==> config.mk <==
export PLATFORM = asap7
export DESIGN_NAME = out_port_ctrl
export DESIGN_NICKNAME = d
export VERILOG_FILES = /design/src/rtl/out_port_pkg.sv /design/src/rtl/out_port_fifo.sv /design/src/rtl/out_port_ctrl.sv
export SDC_FILE = /design/constraint.sdc
export NUM_CORES = 1
export LEC_CHECK = 0
export ABC_AREA = 1
export BUFFER_PORTS_ARGS = -buffer_cell BUFx4_ASAP7_75t_R
export CAP_MARGIN = 5
export CELL_PAD_IN_SITES_DETAIL_PLACEMENT = 0
export CELL_PAD_IN_SITES_GLOBAL_PLACEMENT = 1
export CORE_UTILIZATION = 43
export CORNER = TC
export CTS_CLUSTER_SIZE = 25
export DETAILED_ROUTE_END_ITERATION = 10
export PLACE_DENSITY_LB_ADDON = 0.1
export RECOVER_POWER = 50
export SYNTH_ARGS = -nofsm -noshare
export SYNTH_HDL_FRONTEND = slang
export SYNTH_HIERARCHICAL = 1
export SYNTH_MINIMUM_KEEP_SIZE = 0
export SYNTH_SLANG_ARGS = --single-unit
==> constraint.sdc <==
# times in ps, capacitances in fF
create_clock -name clock -period 300 [get_ports clock]
set_input_delay 75 -clock clock [delete_from_list [all_inputs] [get_ports clock]]
set_output_delay 75 -clock clock [all_outputs]
set_load 5 [all_outputs]
==> src/rtl/out_port_pkg.sv <==
// Shared definitions for the buffered output-port controller: FSM state
// encoding, default geometry and a constant-evaluable log2 helper.
package out_port_pkg;

  typedef enum logic [1:0] {
    EMPTY  = 2'd0,
    ACTIVE = 2'd1,
    FULL   = 2'd2
  } state_e;

  localparam int DEF_DATA_WIDTH = 32;
  localparam int DEF_DEPTH      = 4;

  // Smallest r such that 2**r >= value; used to size FIFO pointers.
  function automatic int clog2(input int value);
    int result;
    result = 0;
    for (int i = 0; i < 31; i++) begin
      if ((32'sd1 << i) < value) begin
        result = i + 1;
      end else begin
        result = result;
      end
    end
    return result;
  endfunction

endpackage

==> src/rtl/out_port_fifo.sv <==
// Storage for the output port: circular buffer with separate read/write
// pointers and an occupancy counter one bit wider than the pointers so that
// full and empty are never ambiguous. The head entry is presented
// combinationally from registered storage (first-word fall-through).
module out_port_fifo
  import out_port_pkg::*;
#(
  parameter  int DATA_WIDTH = DEF_DATA_WIDTH,
  parameter  int DEPTH      = DEF_DEPTH,
  localparam int ADDR_W     = clog2(DEPTH)
) (
  input  logic                  clock,
  input  logic                  clear,
  input  logic                  i_push,
  input  logic                  i_pop,
  input  logic [DATA_WIDTH-1:0] i_wr_data,
  output logic [DATA_WIDTH-1:0] o_head,
  output logic [ADDR_W:0]       o_count
);

  localparam logic [ADDR_W-1:0] PTR_ONE = ADDR_W'(1);
  localparam logic [ADDR_W:0]   CNT_ONE = (ADDR_W + 1)'(1);

  logic [DATA_WIDTH-1:0] r_mem [DEPTH];
  logic [ADDR_W-1:0]     r_rd_ptr;
  logic [ADDR_W-1:0]     r_wr_ptr;
  logic [ADDR_W:0]       r_count;

  // Pointer and occupancy bookkeeping; pointers wrap naturally at DEPTH.
  always_ff @(posedge clock or posedge clear) begin
    if (clear) begin
      r_rd_ptr <= '0;
      r_wr_ptr <= '0;
      r_count  <= '0;
    end else begin
      if (i_pop) begin
        r_rd_ptr <= r_rd_ptr + PTR_ONE;
      end
      if (i_push) begin
        r_wr_ptr <= r_wr_ptr + PTR_ONE;
      end
      case ({i_push, i_pop})
        2'b10:   r_count <= r_count + CNT_ONE;
        2'b01:   r_count <= r_count - CNT_ONE;
        default: r_count <= r_count;
      endcase
    end
  end

  // Data storage; contents are don't-care until written, so no reset.
  always_ff @(posedge clock) begin
    if (i_push) begin
      r_mem[r_wr_ptr] <= i_wr_data;
    end
  end

  assign o_head  = r_mem[r_rd_ptr];
  assign o_count = r_count;

endmodule

==> src/rtl/out_port_ctrl.sv <==
// Buffered output-port controller. Bus writes are queued in a small FIFO and
// handed to the device over valid/ready; out_port holds the last accepted
// word. Handshake outputs decode only from the registered FSM state, so no
// input reaches an output combinationally.
module out_port_ctrl
  import out_port_pkg::*;
#(
  parameter  int DATA_WIDTH = DEF_DATA_WIDTH,
  parameter  int DEPTH      = DEF_DEPTH,
  localparam int ADDR_W     = clog2(DEPTH)
) (
  input  logic                  clock,
  input  logic                  clear,
  input  logic                  OutPortin,
  input  logic [DATA_WIDTH-1:0] BusMuxOut,
  output logic                  out_busy,
  output logic [DATA_WIDTH-1:0] dev_data,
  output logic                  dev_valid,
  input  logic                  dev_ready,
  output logic [DATA_WIDTH-1:0] out_port,
  output logic [ADDR_W:0]       count,
  output logic                  overflow,
  input  logic                  ovf_clr
);

  localparam logic [ADDR_W:0] CNT_ONE     = (ADDR_W + 1)'(1);
  localparam logic [ADDR_W:0] CNT_ALMOST  = (ADDR_W + 1)'(DEPTH - 1);

  state_e                r_state;
  state_e                w_state_nxt;
  logic [DATA_WIDTH-1:0] r_out_port;
  logic                  r_overflow;
  logic [DATA_WIDTH-1:0] w_head;
  logic [ADDR_W:0]       w_count;
  logic [DATA_WIDTH-1:0] w_dev_data;
  logic                  w_dev_valid;
  logic                  w_pop;
  logic                  w_push;
  logic                  w_drop;

  // A full buffer still accepts a write when the head leaves the same cycle.
  assign w_dev_valid = (r_state != EMPTY);
  assign w_pop       = w_dev_valid & dev_ready;
  assign w_push      = OutPortin & ((r_state != FULL) | w_pop);
  assign w_drop      = OutPortin & (r_state == FULL) & ~w_pop;

  out_port_fifo #(
    .DATA_WIDTH (DATA_WIDTH),
    .DEPTH      (DEPTH)
  ) u_fifo (
    .clock     (clock),
    .clear     (clear),
    .i_push    (w_push),
    .i_pop     (w_pop),
    .i_wr_data (BusMuxOut),
    .o_head    (w_head),
    .o_count   (w_count)
  );

  // FSM state register.
  always_ff @(posedge clock or posedge clear) begin
    if (clear) begin
      r_state <= EMPTY;
    end else begin
      r_state <= w_state_nxt;
    end
  end

  // Next-state logic tracking occupancy class; push+pop leaves state alone.
  always_comb begin
    w_state_nxt = r_state;
    case (r_state)
      EMPTY: begin
        if (w_push) w_state_nxt = ACTIVE;
        else        w_state_nxt = EMPTY;
      end
      ACTIVE: begin
        if (w_push && !w_pop && (w_count == CNT_ALMOST))      w_state_nxt = FULL;
        else if (w_pop && !w_push && (w_count == CNT_ONE))    w_state_nxt = EMPTY;
        else                                                  w_state_nxt = ACTIVE;
      end
      FULL: begin
        if (w_pop && !w_push) w_state_nxt = ACTIVE;
        else                  w_state_nxt = FULL;
      end
      default: w_state_nxt = EMPTY;
    endcase
  end

  // Head data is only meaningful while something is buffered.
  always_comb begin
    w_dev_data = '0;
    if (r_state != EMPTY) begin
      w_dev_data = w_head;
    end else begin
      w_dev_data = '0;
    end
  end

  // Capture the word the device takes.
  always_ff @(posedge clock or posedge clear) begin
    if (clear) begin
      r_out_port <= '0;
    end else if (w_pop) begin
      r_out_port <= w_dev_data;
    end
  end

  // Sticky drop flag; a new drop wins over a same-cycle clear request.
  always_ff @(posedge clock or posedge clear) begin
    if (clear) begin
      r_overflow <= 1'b0;
    end else if (w_drop) begin
      r_overflow <= 1'b1;
    end else if (ovf_clr) begin
      r_overflow <= 1'b0;
    end
  end

  assign dev_valid = w_dev_valid;
  assign out_busy  = (r_state == FULL);
  assign dev_data  = w_dev_data;
  assign out_port  = r_out_port;
  assign count     = w_count;
  assign overflow  = r_overflow;

endmodule
[After elaboration in Yosys (flattened, before gate mapping)]
Memories as Yosys holds them, arrays and structs flattened.
Cells that the tools add are included.
Cells by class
  bitwise gates (word level): 6
  add/subtract/negate cells: 4
  muxes and demuxes: 11
  reduce and logical (&&, ||, !) cells: 10
  equality and inequality tests: 7
Operator list (count)
  $mux 32: 1
  $mux 1: 6
  $pmux 2 s3: 1
  $pmux 3 s2: 1
  $reduce_bool 2->1: 3
  $add 2x1->2 const B: 2
  $and 1x1->1: 4
  $eq 2x1->1 const B: 2
  $eq 2x2->1 const B: 2
  $logic_and 1x1->1: 4
  $mux 2: 2
  $add 3x1->3 const B: 1
  $eq 3x1->1 const B: 1
  $eq 3x2->1 const B: 1
  $sub 3x1->3 const B: 1
  $logic_not 1->1: 2
  $logic_not 2->1: 1
  $ne 2x2->1 const B: 1
  $not 1->1: 1
  $or 1x1->1: 1
Word-level totals
  memories kept: 1
  bits of input ports: 37
  output and inout bits: 70
  RAM bits: 128
  register bits after elaboration: 42
Memory list
  u_fifo.r_mem: depth 4, bits a word 32, rd ports 1, clocked after memory_dff 0, wr ports 1, line out_port_fifo.sv:24  | logic [DATA_WIDTH-1:0] r_mem [DEPTH];

[Depth between registers and ports, before layout]
Gate-level depths: netlist (run 1).
  depth after elaboration: 10
  depth in mapped cells: 11

[Cells and area by module]
Netlist (run 1), hierarchy kept.
By module, submodules not included
  out_port_fifo: cells each 673, sequential area each 39.978 µm², instances 1, area each 93.254 µm²
  out_port_ctrl: cells each 209, sequential area each 13.268 µm², instances 1, area each 27.440 µm²

[Least setup slack after synthesis (run 1)]
No wires, ideal clock.
  path kind: reg2reg
  start point: register r_state[1]
  end point: memory u_fifo/r_mem[2][23] (netlist name)
  slack: -10.6 ps
  cell stages (with the launch flop): 12
  setup time: 18.0 ps
  data required time: 282.0 ps
  clock period less this slack: 310.6 ps
  arrival: 292.7 ps
  path through: DFFASRHQNx1 -> INVx1 -> NAND2x1 -> OAI21x1 -> INVx1 -> BUFx6f -> INVx4 -> OR3x1 -> BUFx6f -> BUFx6f -> AND2x2 -> NOR2x2
Between the ends
  cells in the longest elaborated chain, start to end: 6
Ends and longest elaborated chain
  from (decl): line out_port_ctrl.sv:29  | state_e r_state;
  from (signal assigned): line out_port_ctrl.sv:65  | r_state <= w_state_nxt;
  $reduce_bool 2->1: line out_port_ctrl.sv:42  | assign w_dev_valid = (r_state != EMPTY);
  $and 1x1->1: line out_port_ctrl.sv:43  | assign w_pop = w_dev_valid & dev_ready;
  $or 1x1->1 (*): line out_port_ctrl.sv:44  | assign w_push = OutPortin & ((r_state != FULL) | w_pop);
  $and 1x1->1 (*): line out_port_ctrl.sv:44
  net w_push: line out_port_ctrl.sv:38  | logic w_push;
  $mux 1 (*): line out_port_fifo.sv:52  | if (i_push) begin
  $mux 1 (not written as such) (*): line out_port_fifo.sv:53  | r_mem[r_wr_ptr] <= i_wr_data;
  to (decl): line out_port_fifo.sv:24
The timed path passes the listed nets; every way through them passes the cells marked *.

[Final worst setup path (run 1)]
  start point: register u_fifo.r_rd_ptr[0]
  end point: output dev_data[11]
Between the ends
  cells in the longest elaborated chain, start to end: 2
Ends and longest elaborated chain
  from (decl): line out_port_fifo.sv:25  | logic [ADDR_W-1:0] r_rd_ptr;
  from (signal assigned): line out_port_fifo.sv:37  | r_rd_ptr <= r_rd_ptr + PTR_ONE;
  $mem_v2 4x32
  net w_head[11]: line out_port_ctrl.sv:33  | logic [DATA_WIDTH-1:0] w_head;
  $mux 32: line out_port_ctrl.sv:93  | if (r_state != EMPTY) begin
  to (decl): line out_port_ctrl.sv:17  | output logic [DATA_WIDTH-1:0] dev_data,
The timed path passes the listed nets, and every way through them passes these cells.

==> flow_metrics.py, run 1 <==
metrics = {
    "status": {
        "status": "finished, violations left",
        "violations": "setup timing",
    },
    "clock_network": {
        "cts_root_buf": "BUFx4",
        "htreeDepth": 4,
        "cts.hold.buffers_added": 0,
        "cts_sinks": 170,
        "cts_made_buffers": 17,
        "clk_pin_slew_worst_paths_ps": 18,
        "cts_buffer_depth": 2,
        "cts_tree": "built",
        "clk_latency_ps": 86,
    },
    "power_and_ir_drop": {
        "switchingPower_uw": 1920,
        "swShare_pct": 38.0,
        "combinationalPowerShare_pct": 58.5,
        "pwr-share-clk_pct": 12.2,
        "p_seq_share_pct": 29.2,
        "power_leakage_uw": 0.148,
        "intPower_uw": 3130,
        "powerDensity_nw_per_um2": 31700,
        "peakVddDrop_uv": 13900,
    },
    "logic_synthesis": {
        "yosys_warnings": 33,
        "synth_seq_area_share_pct": 44.1,
        "synth_top_area_share_pct": 30.9,
        "yosys.area.top_type": "DFFHQNx1",
        "avgSynthCellArea_sq_um": 0.137,
        "syn_inst": 882,
        "yosys_most_used_dff": "DFFHQNx1",
        "ys_types": 29,
        "synthArstFlopShare_pct": 24.7,
        "synth-seq-cells": 170,
        "synthesis.area_sq_um": 121,
        "synthTopCellsByArea": "DFFHQNx1 31%, DFFASRHQNx1 13%, OA21x2 11%, NOR2x1 10%, OAI21x1 6.7%",
    },
    "worst_hold_path": {
        "hold_path.class": "in2async",
    },
    "timing": {
        "worst_slew_pin_slew_ps": 150,
        "layout_setup_ws_ps": -88.0,
        "max_slew_margin_pct": 53.2,
        "hold_slack_ps": 12.3,
        "slew_violations": 0,
        "max_freq_mhz": 2580,
        "rsz0062_at_grt": "true",
        "post-route-period-util_pct": 129,
        "fin_skew_ps": 6.27,
        "finalHoldViolations": 0,
        "fin_crit_ps": 388,
        "setup_viol": 122,
    },
    "layout": {
        "drive_gt1_share_pct": 49.0,
        "final_nets": 1134,
        "final_cell_mix": "128 x OA21x2, 128 x DFFHQNx1, 126 x NOR2x1",
        "n_antenna_cell": 0,
        "syn_to_final_growth_pct": 32.1,
        "utilization_pct": 58.0,
    },
    "route": {
        "route.detailed.drc": 0,
        "drtPass1Iterations": 4,
        "dr_total_vias": 8178,
        "wl_per_cell_um": 2.25,
        "dr.first_iter.drc_count": 161,
        "ant_nets": 0,
        "routed_wl_mm": 2.77,
        "via_per_inst": 6.64,
    },
    "setup_path": {
        "worst_path_max_delay_cell": "DFFASRHQNx1",
        "crit_type": "reg2out",
        "r2r_end": "u_fifo/r_mem[3][12]",
        "critPathArrivalTime_ps": 313,
        "crit_fanout": 6,
        "r2r_cells": 13,
        "rrSetupSlack_ps": -20,
        "cpLargestDelayFamily": "flip-flops",
        "crit_path_start_kind": "flip-flop",
        "crit_chain": "INVx3 > BUFx6f > OA21x2 > OA21x2 > NOR2x1 > AND2x2 > BUFx6f",
        "cp-end-kind": "output pin",
        "critPathRequiredTime_ps": 225,
        "cpPeakStageDelay_ps": 73,
        "rr_startpoint": "r_state[1]",
        "cp.depth": 7,
        "path_buf_inv": 3,
    },
    "floorplanning": {
        "num_rows": 61,
        "core-area_sq_um": 275,
        "io_pins": 107,
        "die_area_sq_um": 352,
        "die_h_um": 18.8,
        "die_w_um": 18.8,
        "start_util_pct": 43.9,
    },
    "global_routing": {
        "first_global_vias": 7228,
        "grt_util_all_layers_pct": 8.06,
        "grt-ovfl-total": 0,
        "grt_pass1_wl_mm": 3.60,
        "grt_max_degree": 36,
    },
    "placed_design": {
        "io_buffers": 106,
        "place_congestion": 0.533,
        "dp_hpwl_mm": 1.59,
    },
    "job": {
        "maxCapViolCount": 0,
    },
}
-- stage by stage --
| step | setup slack [ps] | instances | setup TNS [ps] | area [sq um] | power, uW |
|---|---|---|---|---|---|
| final | -88.0 | 1232 | -3887 | 159 | 5060 |
| after global routing | -99.8 | 1232 | -5266 | 159 | 5220 |
| after CTS | -92.6 | 1186 | -3170 | 147 | 4790 |
| after detailed placement | -9.31 | 1139 | -186 | 136 | 3990 |
| after global placement | -6.46 | 1139 | -120 | 136 | 3980 |
| after floorplan | -5.42 | 922 | -133 | 123 | 3440 |
-- kinds of logic after synthesis --
kind of cell	synth area share, %
and+or+nand+nor	25.3
AOI/OAI and AO/OA	22.7
DFF	44.1
buffers and inverters	7.07
xor gates and xnor gates	0.797
other	0.0725
-- per-layer routing --
layer / track usage, % / vias to the layer above / routed length [um] / part of all wire [%]
M2: 19.9 / 4561 / 1210 / 44
M5: 1.97 / 0 / 75 / 2.7
M1: - / 3207 / - / -
M6: 0 / 0 / 0 / 0
M7: 0 / - / 0 / 0
M4: 2.10 / 81 / 148 / 5.3
M3: 15.6 / 329 / 1340 / 48
-- cell usage after synthesis, types with 2 or more instances --
cell,instances
BUFx3,18
BUFx6f,14
NAND3x1,4
BUFx4f,7
XNOR2x2,3
INVx2,2
NOR2x2,29
XOR2x2,3
AND3x1,2
AND2x2,64
BUFx2,18
OAI21x1,69
DFFHQNx1,128
NAND2x2,2
AO21x1,64
NAND2x1,77
DFFASRHQNx1,42
AOI21x1,3
TIEHIx1,2
INVx1,53
NOR2x1,143
OA21x2,128
-- flip-flops by register name, summed over array words and instances (netlist names) --
signal,flops
u_fifo/r_rd_ptr,2
u_fifo/r_wr_ptr,2
u_fifo/o_count,3
out_port,32
overflow,1
r_state,2
u_fifo/r_mem,128
-- worst max-delay path by stage --
stage	endpoint	slack, ps	start
final	dev_data[11]	-88	u_fifo/r_rd_ptr[0]
after global routing	dev_data[29]	-100	u_fifo/r_rd_ptr[0]
after CTS	dev_data[7]	-93	u_fifo/r_rd_ptr[0]
after detailed placement	dev_data[20]	-9	u_fifo/r_rd_ptr[1]
after global placement	dev_data[20]	-6	u_fifo/r_rd_ptr[1]
after floorplan	u_fifo/r_mem[2][23]	-5	r_state[1]
-- area by class of cell --
cell class / count / area (sq um)
Timing Repair Buffer: 213 / 27.8
Fill cell: 1489 / 115
Multi-Input combinational cell: 597 / 63.9
Clock inverter: 11 / 2.03
Clock buffer: 21 / 4.39
Tap cell: 122 / 3.56
Inverter: 56 / 2.65
Sequential cell: 170 / 53.2
Tie cell: 42 / 1.84
-- repair_timing --
action	in CTS	in global routing
setup endpoints to repair	37	161
setup buffers	11	21
resized for setup	105	157
pin swaps	5	16
gates cloned	4	25
-- power by group through the flow --
stage	logic, uW	registers (uW)	clock network [uW]
finish	2960	1480	619
global route	3080	1500	644
CTS	2700	1470	623
detailed placement	2490	1500	0
floorplan	1970	1470	0
global placement	2480	1500	0
(Power assumes the default switching activity.)
==> inputs of run 2 (changes only) <==
Settings changed: ABC_AREA 1 to not set.
Clock period 300 ps to 350 ps, I/O delays scaled along.
==> run 2 against run 1 <==
  * Critical endpoint is now dev_data[13]
  * Largest cell class is now sequential cells
  * The flow still finishes with violations (setup timing)
  * Highest routed layer unchanged
  * Critical path type unchanged
  * Power shrank 21%
  * Via count fell by 11%
  * Non-clock buffer count down 74
==> flow_metrics.py, run 2 <==
metrics = {
    "status": {
        "status": "finished, violations left",
        "violations": "setup timing",
    },
    "logic_synthesis": {
        "synth-seq-cells": 170,
        "ys_types": 30,
        "yosys.area.top_type": "DFFHQNx1",
        "yosys_warnings": 33,
        "yosys_most_used_dff": "DFFHQNx1",
        "synthTopCellsByArea": "DFFHQNx1 32%, DFFASRHQNx1 14%, NOR2x1 12%, AO21x2 9.0%, AO21x1 6.6%",
        "syn_inst": 861,
        "synthesis.area_sq_um": 118,
        "synth_top_area_share_pct": 31.7,
        "synth_seq_area_share_pct": 45.2,
        "synth_common_cells": "161 x NOR2x1, 128 x DFFHQNx1, 104 x AO21x2",
        "synthArstFlopShare_pct": 24.7,
        "yosysMostFrequentCell": "NOR2x1",
        "avgSynthCellArea_sq_um": 0.137,
    },
    "floorplanning": {
        "core-area_sq_um": 267,
        "die_area_sq_um": 344,
        "die_h_um": 18.5,
        "start_util_pct": 44.1,
        "die_w_um": 18.5,
        "io_pins": 107,
        "num_rows": 60,
    },
    "power_and_ir_drop": {
        "power_leakage_uw": 0.113,
        "intPower_uw": 2550,
        "p_seq_share_pct": 32.4,
        "combinationalPowerShare_pct": 53.0,
        "peakVddDrop_uv": 14400,
        "p_total_uw": 4000,
        "switchingPower_uw": 1440,
        "pwr-share-clk_pct": 14.6,
        "swShare_pct": 36.1,
        "powerDensity_nw_per_um2": 29100,
    },
    "global_routing": {
        "grt-ovfl-total": 0,
        "first_global_vias": 6859,
        "grtUsagem3_pct": 14.6,
        "grt_max_degree": 55,
        "grtUsagem2_pct": 19.4,
        "grt_util_all_layers_pct": 7.73,
        "grt_use_m4_pct": 1.94,
        "grt.busiest_layer": "M2",
        "grt_pass1_wl_mm": 3.45,
    },
    "layout": {
        "final_nets": 1036,
        "final_cell_mix": "161 x NOR2x1, 128 x DFFHQNx1, 104 x AO21x2",
        "largest_reg_flops": 128,
        "final_common_cell": "NOR2x1",
        "nFillCells": 1425,
        "syn_to_final_growth_pct": 16.7,
        "drive_gt1_share_pct": 38.9,
        "top_register": "u_fifo/r_mem",
        "instances_no_fill": 1132,
        "n_antenna_cell": 0,
    },
    "timing": {
        "rsz0062_at_grt": "true",
        "max_freq_mhz": 2390,
        "fin_crit_ps": 419,
        "max_slew_margin_pct": 47.0,
        "post-route-period-util_pct": 120,
        "worst_slew_pin_slew_ps": 170,
        "slew_violations": 0,
        "fin_skew_ps": 6.72,
        "finalHoldViolations": 0,
        "setup_viol": 32,
        "layout_setup_ws_ps": -69.2,
    },
    "placed_design": {
        "io_buffers": 106,
        "dp_hpwl_mm": 1.45,
        "place_congestion": 0.531,
        "place_inst": 1095,
        "dpl_worst_slack_ps": 16.4,
    },
    "route": {
        "wl_per_cell_um": 1.94,
        "dr.first_iter.drc_count": 139,
        "m2_length_mm": 1.02,
        "route.detailed.drc": 0,
        "wl_m3_mm": 1.01,
        "routed_wl_mm": 2.20,
        "via_per_inst": 6.41,
        "dr_total_vias": 7255,
        "wl_m4_um": 108,
        "ant_nets": 0,
        "drtPass1Iterations": 3,
    },
    "clock_network": {
        "clk_latency_ps": 86,
        "cts_sinks": 170,
        "clk_pin_slew_worst_paths_ps": 17,
        "htreeDepth": 4,
        "cts_made_buffers": 17,
        "cts_tree": "built",
        "cts_root_buf": "BUFx4",
        "cts_buffer_depth": 2,
    },
    "setup_path": {
        "critPathArrivalTime_ps": 332,
        "crit_path_start_kind": "flip-flop",
        "cp-end-kind": "output pin",
        "crit_type": "reg2out",
        "crit_fanout": 21,
        "critPathRequiredTime_ps": 263,
    },
    "job": {
        "maxCapViolCount": 0,
    },
    "worst_hold_path": {
        "hold_path.class": "in2async",
    },
}
-- run 2: cell types whose count changed after synthesis, moves of 18 or more --
cell / previous run / this run
AO21x1: 64 / 89
OR2x2: 1 / 32
AND2x2: 64 / 35
OA21x2: 128 / 4
NOR2x2: 29 / 0
NAND2x1: 77 / 36
OAI21x1: 69 / 32
NOR2x1: 143 / 161
OA211x2: 0 / 33
AO21x2: 0 / 104
INVx1: 53 / 81
-- run 2: worst max-delay path, stage by stage (launching register included) --
cell	delay, ps
DFFASRHQNx1	70
BUFx5	42
NAND2x1	13
OA211x2	35
AO21x1	26
AND2x2	22
BUFx4	30
-- run 2: metal layers --
| metal | part of all wire, % | vias up |
|---|---|---|
| M1 | - | 2996 |
| M2 | 47 | 3945 |
| M3 | 46 | 235 |
| M4 | 4.9 | 79 |
| M5 | 2.7 | 0 |
| M6 | 0 | 0 |
| M7 | 0 | - |
-- run 2: worst paths after layout --
path,start,endpoint,slack (ps),depth (start not counted)
max in group asynchronous,clear,out_port[1],243,3
worst max-delay path,u_fifo/r_rd_ptr[0],dev_data[13],-69,6
worst min register to register,overflow,overflow,69,2
worst max register to register,r_state[0],out_port[30],18,6
worst min-delay path,clear,u_fifo/o_count[2],23,2
min in group clock,ovf_clr,overflow,30,3
-- run 2: through the flow --
stage	cell area [sq um]	TNS [ps]	util, %	hold WS, ps
finish	137	-2018	51.5	22.7
global placement	129	0	48.3	68.6
global route	137	-2401	51.5	20.5
CTS	137	-2093	51.4	22.1
detailed placement	129	0	48.3	68.8
floorplan	119	0	-	67.8
-- run 2: final cells by class --
cell class,instances,area (sq um),share of cell area [%]
sequential,170,53.2,38.8
multi-input combinational,546,52.2,38.0
timing repair buffer,139,16.2,11.8
clock buffer,25,5.63,4.10
inverter,83,3.69,2.69
tap,120,3.50,2.55
tie,42,1.84,1.34
clock inverter,7,1.11,0.807
-- run 2: what timing repair did --
action	4_1_cts	5_1_grt
resized for setup	40	18
setup buffers	2	0
hold buffers	0	0
pin swaps	0	2
endpoints found under the setup margin	33	33
gates cloned	0	3
-- run 2: logic make-up after synthesis --
kind of cell | synth area share, %
AO/OA/AOI/OAI | 22.6
XOR/XNOR | 0.966
buffers and inverters | 10.4
flip-flops | 45.2
other | 0.0743
AND/OR/NAND/NOR | 20.7
-- run 2: power groups by stage --
stage	clock network [uW]	registers, uW	logic (uW)
floorplan	0	1300	1690
global placement	0	1320	2030
detailed placement	0	1320	2030
CTS	590	1300	2110
global route	606	1310	2220
finish	582	1300	2120
==> inputs of run 3 (changes only) <==
Settings changed: RECOVER_POWER 50 to not set.
==> run 3 against run 2 <==
  * The run still ends with setup timing unresolved
  * Design area grew 0.33%
  * Final cell count is the same
  * Count of clock-buffer cells in the layout is the same
  * Worst hold slack is essentially flat
  * Combinational power is essentially flat
  * Power grew 0.16%
  * Critical endpoint unchanged
  * Die area is the same
  * Critical path depth is the same
==> flow_metrics.py, run 3 (same netlist as run 2, synthesis figures left out) <==
metrics = {
    "worst_hold_path": {
        "hold_path.class": "in2async",
    },
    "placed_design": {
        "place_congestion": 0.531,
        "dp_hpwl_mm": 1.45,
        "io_buffers": 106,
    },
    "global_routing": {
        "first_global_vias": 6859,
        "grt_util_all_layers_pct": 7.73,
        "grt_max_degree": 55,
        "grt_pass1_wl_mm": 3.45,
        "grt-ovfl-total": 0,
    },
    "route": {
        "ant_nets": 0,
        "route.detailed.drc": 0,
        "drtPass1Iterations": 3,
        "m2_length_mm": 1.02,
        "wl_per_cell_um": 1.94,
        "routed_wl_mm": 2.20,
        "wl_m4_um": 107,
        "via_per_inst": 6.41,
        "wl_m3_mm": 1.01,
        "dr.first_iter.drc_count": 140,
        "dr_total_vias": 7257,
    },
    "timing": {
        "layout_setup_ws_ps": -69.2,
        "slew_violations": 0,
        "fin_setup_tns_ps": -2018,
        "worst_slew_pin_slew_ps": 119,
        "fin_skew_ps": 6.74,
        "fin_crit_ps": 419,
        "finalHoldViolations": 0,
        "setup_viol": 32,
        "max_freq_mhz": 2390,
        "rsz0062_at_grt": "true",
        "post-route-period-util_pct": 120,
        "max_slew_margin_pct": 62.9,
        "hold_slack_ps": 22.6,
    },
    "setup_path": {
        "critPathRequiredTime_ps": 263,
        "rr_startpoint": "r_state[1]",
        "critPathArrivalTime_ps": 332,
        "crit_fanout": 21,
        "cp-end-kind": "output pin",
        "crit_path_start_kind": "flip-flop",
        "crit_type": "reg2out",
        "critPathLaunch": "u_fifo/r_rd_ptr[0]",
    },
    "status": {
        "violations": "setup timing",
        "status": "finished, violations left",
    },
    "floorplanning": {
        "die_h_um": 18.5,
        "die_area_sq_um": 344,
        "die_w_um": 18.5,
        "io_pins": 107,
        "start_util_pct": 44.1,
        "num_rows": 60,
        "core-area_sq_um": 267,
    },
    "layout": {
        "syn_to_final_growth_pct": 17.1,
        "largest_reg_flops": 128,
        "final_common_cell": "NOR2x1",
        "top_register": "u_fifo/r_mem",
        "drive_gt1_share_pct": 38.9,
        "final_cell_mix": "161 x NOR2x1, 128 x DFFHQNx1, 104 x AO21x2",
        "final_nets": 1036,
        "n_antenna_cell": 0,
        "utilization_pct": 51.7,
    },
    "power_and_ir_drop": {
        "p_total_uw": 4000,
        "peakVddDrop_uv": 14400,
        "power_leakage_uw": 0.114,
        "powerDensity_nw_per_um2": 29000,
    },
    "clock_network": {
        "cts_tree": "built",
        "cts_made_buffers": 17,
        "clk_latency_ps": 86,
        "cts_buffer_depth": 2,
        "cts_sinks": 170,
        "cts_root_buf": "BUFx4",
        "htreeDepth": 4,
        "clk_pin_slew_worst_paths_ps": 17,
    },
    "job": {
        "maxCapViolCount": 0,
    },
}
==> run 3: cell count changes in the layout (fill, tap and decap cells not counted) <==
cell,delta
BUFx3,+2
BUFx24,+1
AND2x4,+1
AND2x2,-1
BUFx2,-3
==> run 3: worst paths after layout <==
path / endpoint / slack (ps) / depth (start not counted)
worst min register to register: overflow / 69 / 2
worst min-delay path: u_fifo/o_count[2] / 23 / 2
worst max register to register: u_fifo/r_mem[0][19] / 26 / 8
min in group clock: overflow / 30 / 3
max in group asynchronous: out_port[1] / 263 / 3
worst max-delay path: dev_data[13] / -69 / 6
==> run 3: through the flow <==
step | worst slack [ps] | area (sq um) | cells
final | -69.2 | 138 | 1132
after global routing | -78.7 | 138 | 1132
after CTS | -69.6 | 137 | 1129
after detailed placement | 16.4 | 129 | 1095
after global placement | 17.6 | 129 | 1095
after floorplan | 33.0 | 119 | 901
==> run 3: worst max-delay path, stage by stage (launching register included) <==
cell	delay (ps)
DFFASRHQNx1	70
BUFx5	42
NAND2x1	13
OA211x2	35
AO21x1	26
AND2x2	22
BUFx4	30
==> run 3: cell type report <==
| class | instances | area, sq um |
|---|---|---|
| fillers | 1422 | 129 |
| flip-flops and latches | 170 | 53.2 |
| multi-input cells | 546 | 52.2 |
| repair buffers | 139 | 16.6 |
| clock buffers | 25 | 5.63 |
| inverters | 83 | 3.69 |
| well taps | 120 | 3.50 |
| tie cells | 42 | 1.84 |
| clock inverters | 7 | 1.11 |
==> run 3: timing repair <==
item / CTS / global route
setup buffers: 2 / 0
gates resized for setup: 40 / 18
setup endpoints to repair: 33 / 33
endpoints found under the hold margin: 0 / 0
hold buffers: 0 / 0
cloned: 0 / 3
pin swaps: 0 / 2
==> run 3: report_power, final <==
group          switching (uW)  internal, uW
clock                     232           350
combinational             993          1130
sequential                217          1080
==> run 3: metal layers <==
layer  track usage (%)  vias to the layer above  part of all wire, %
M7                   0                        -                    0
M6                   0                        0                    0
M5                2.02                        0                  2.7
M4                1.94                       79                  4.9
M3                14.6                      235                   46
M2                19.4                     3947                   47
M1                   -                     2996                    -
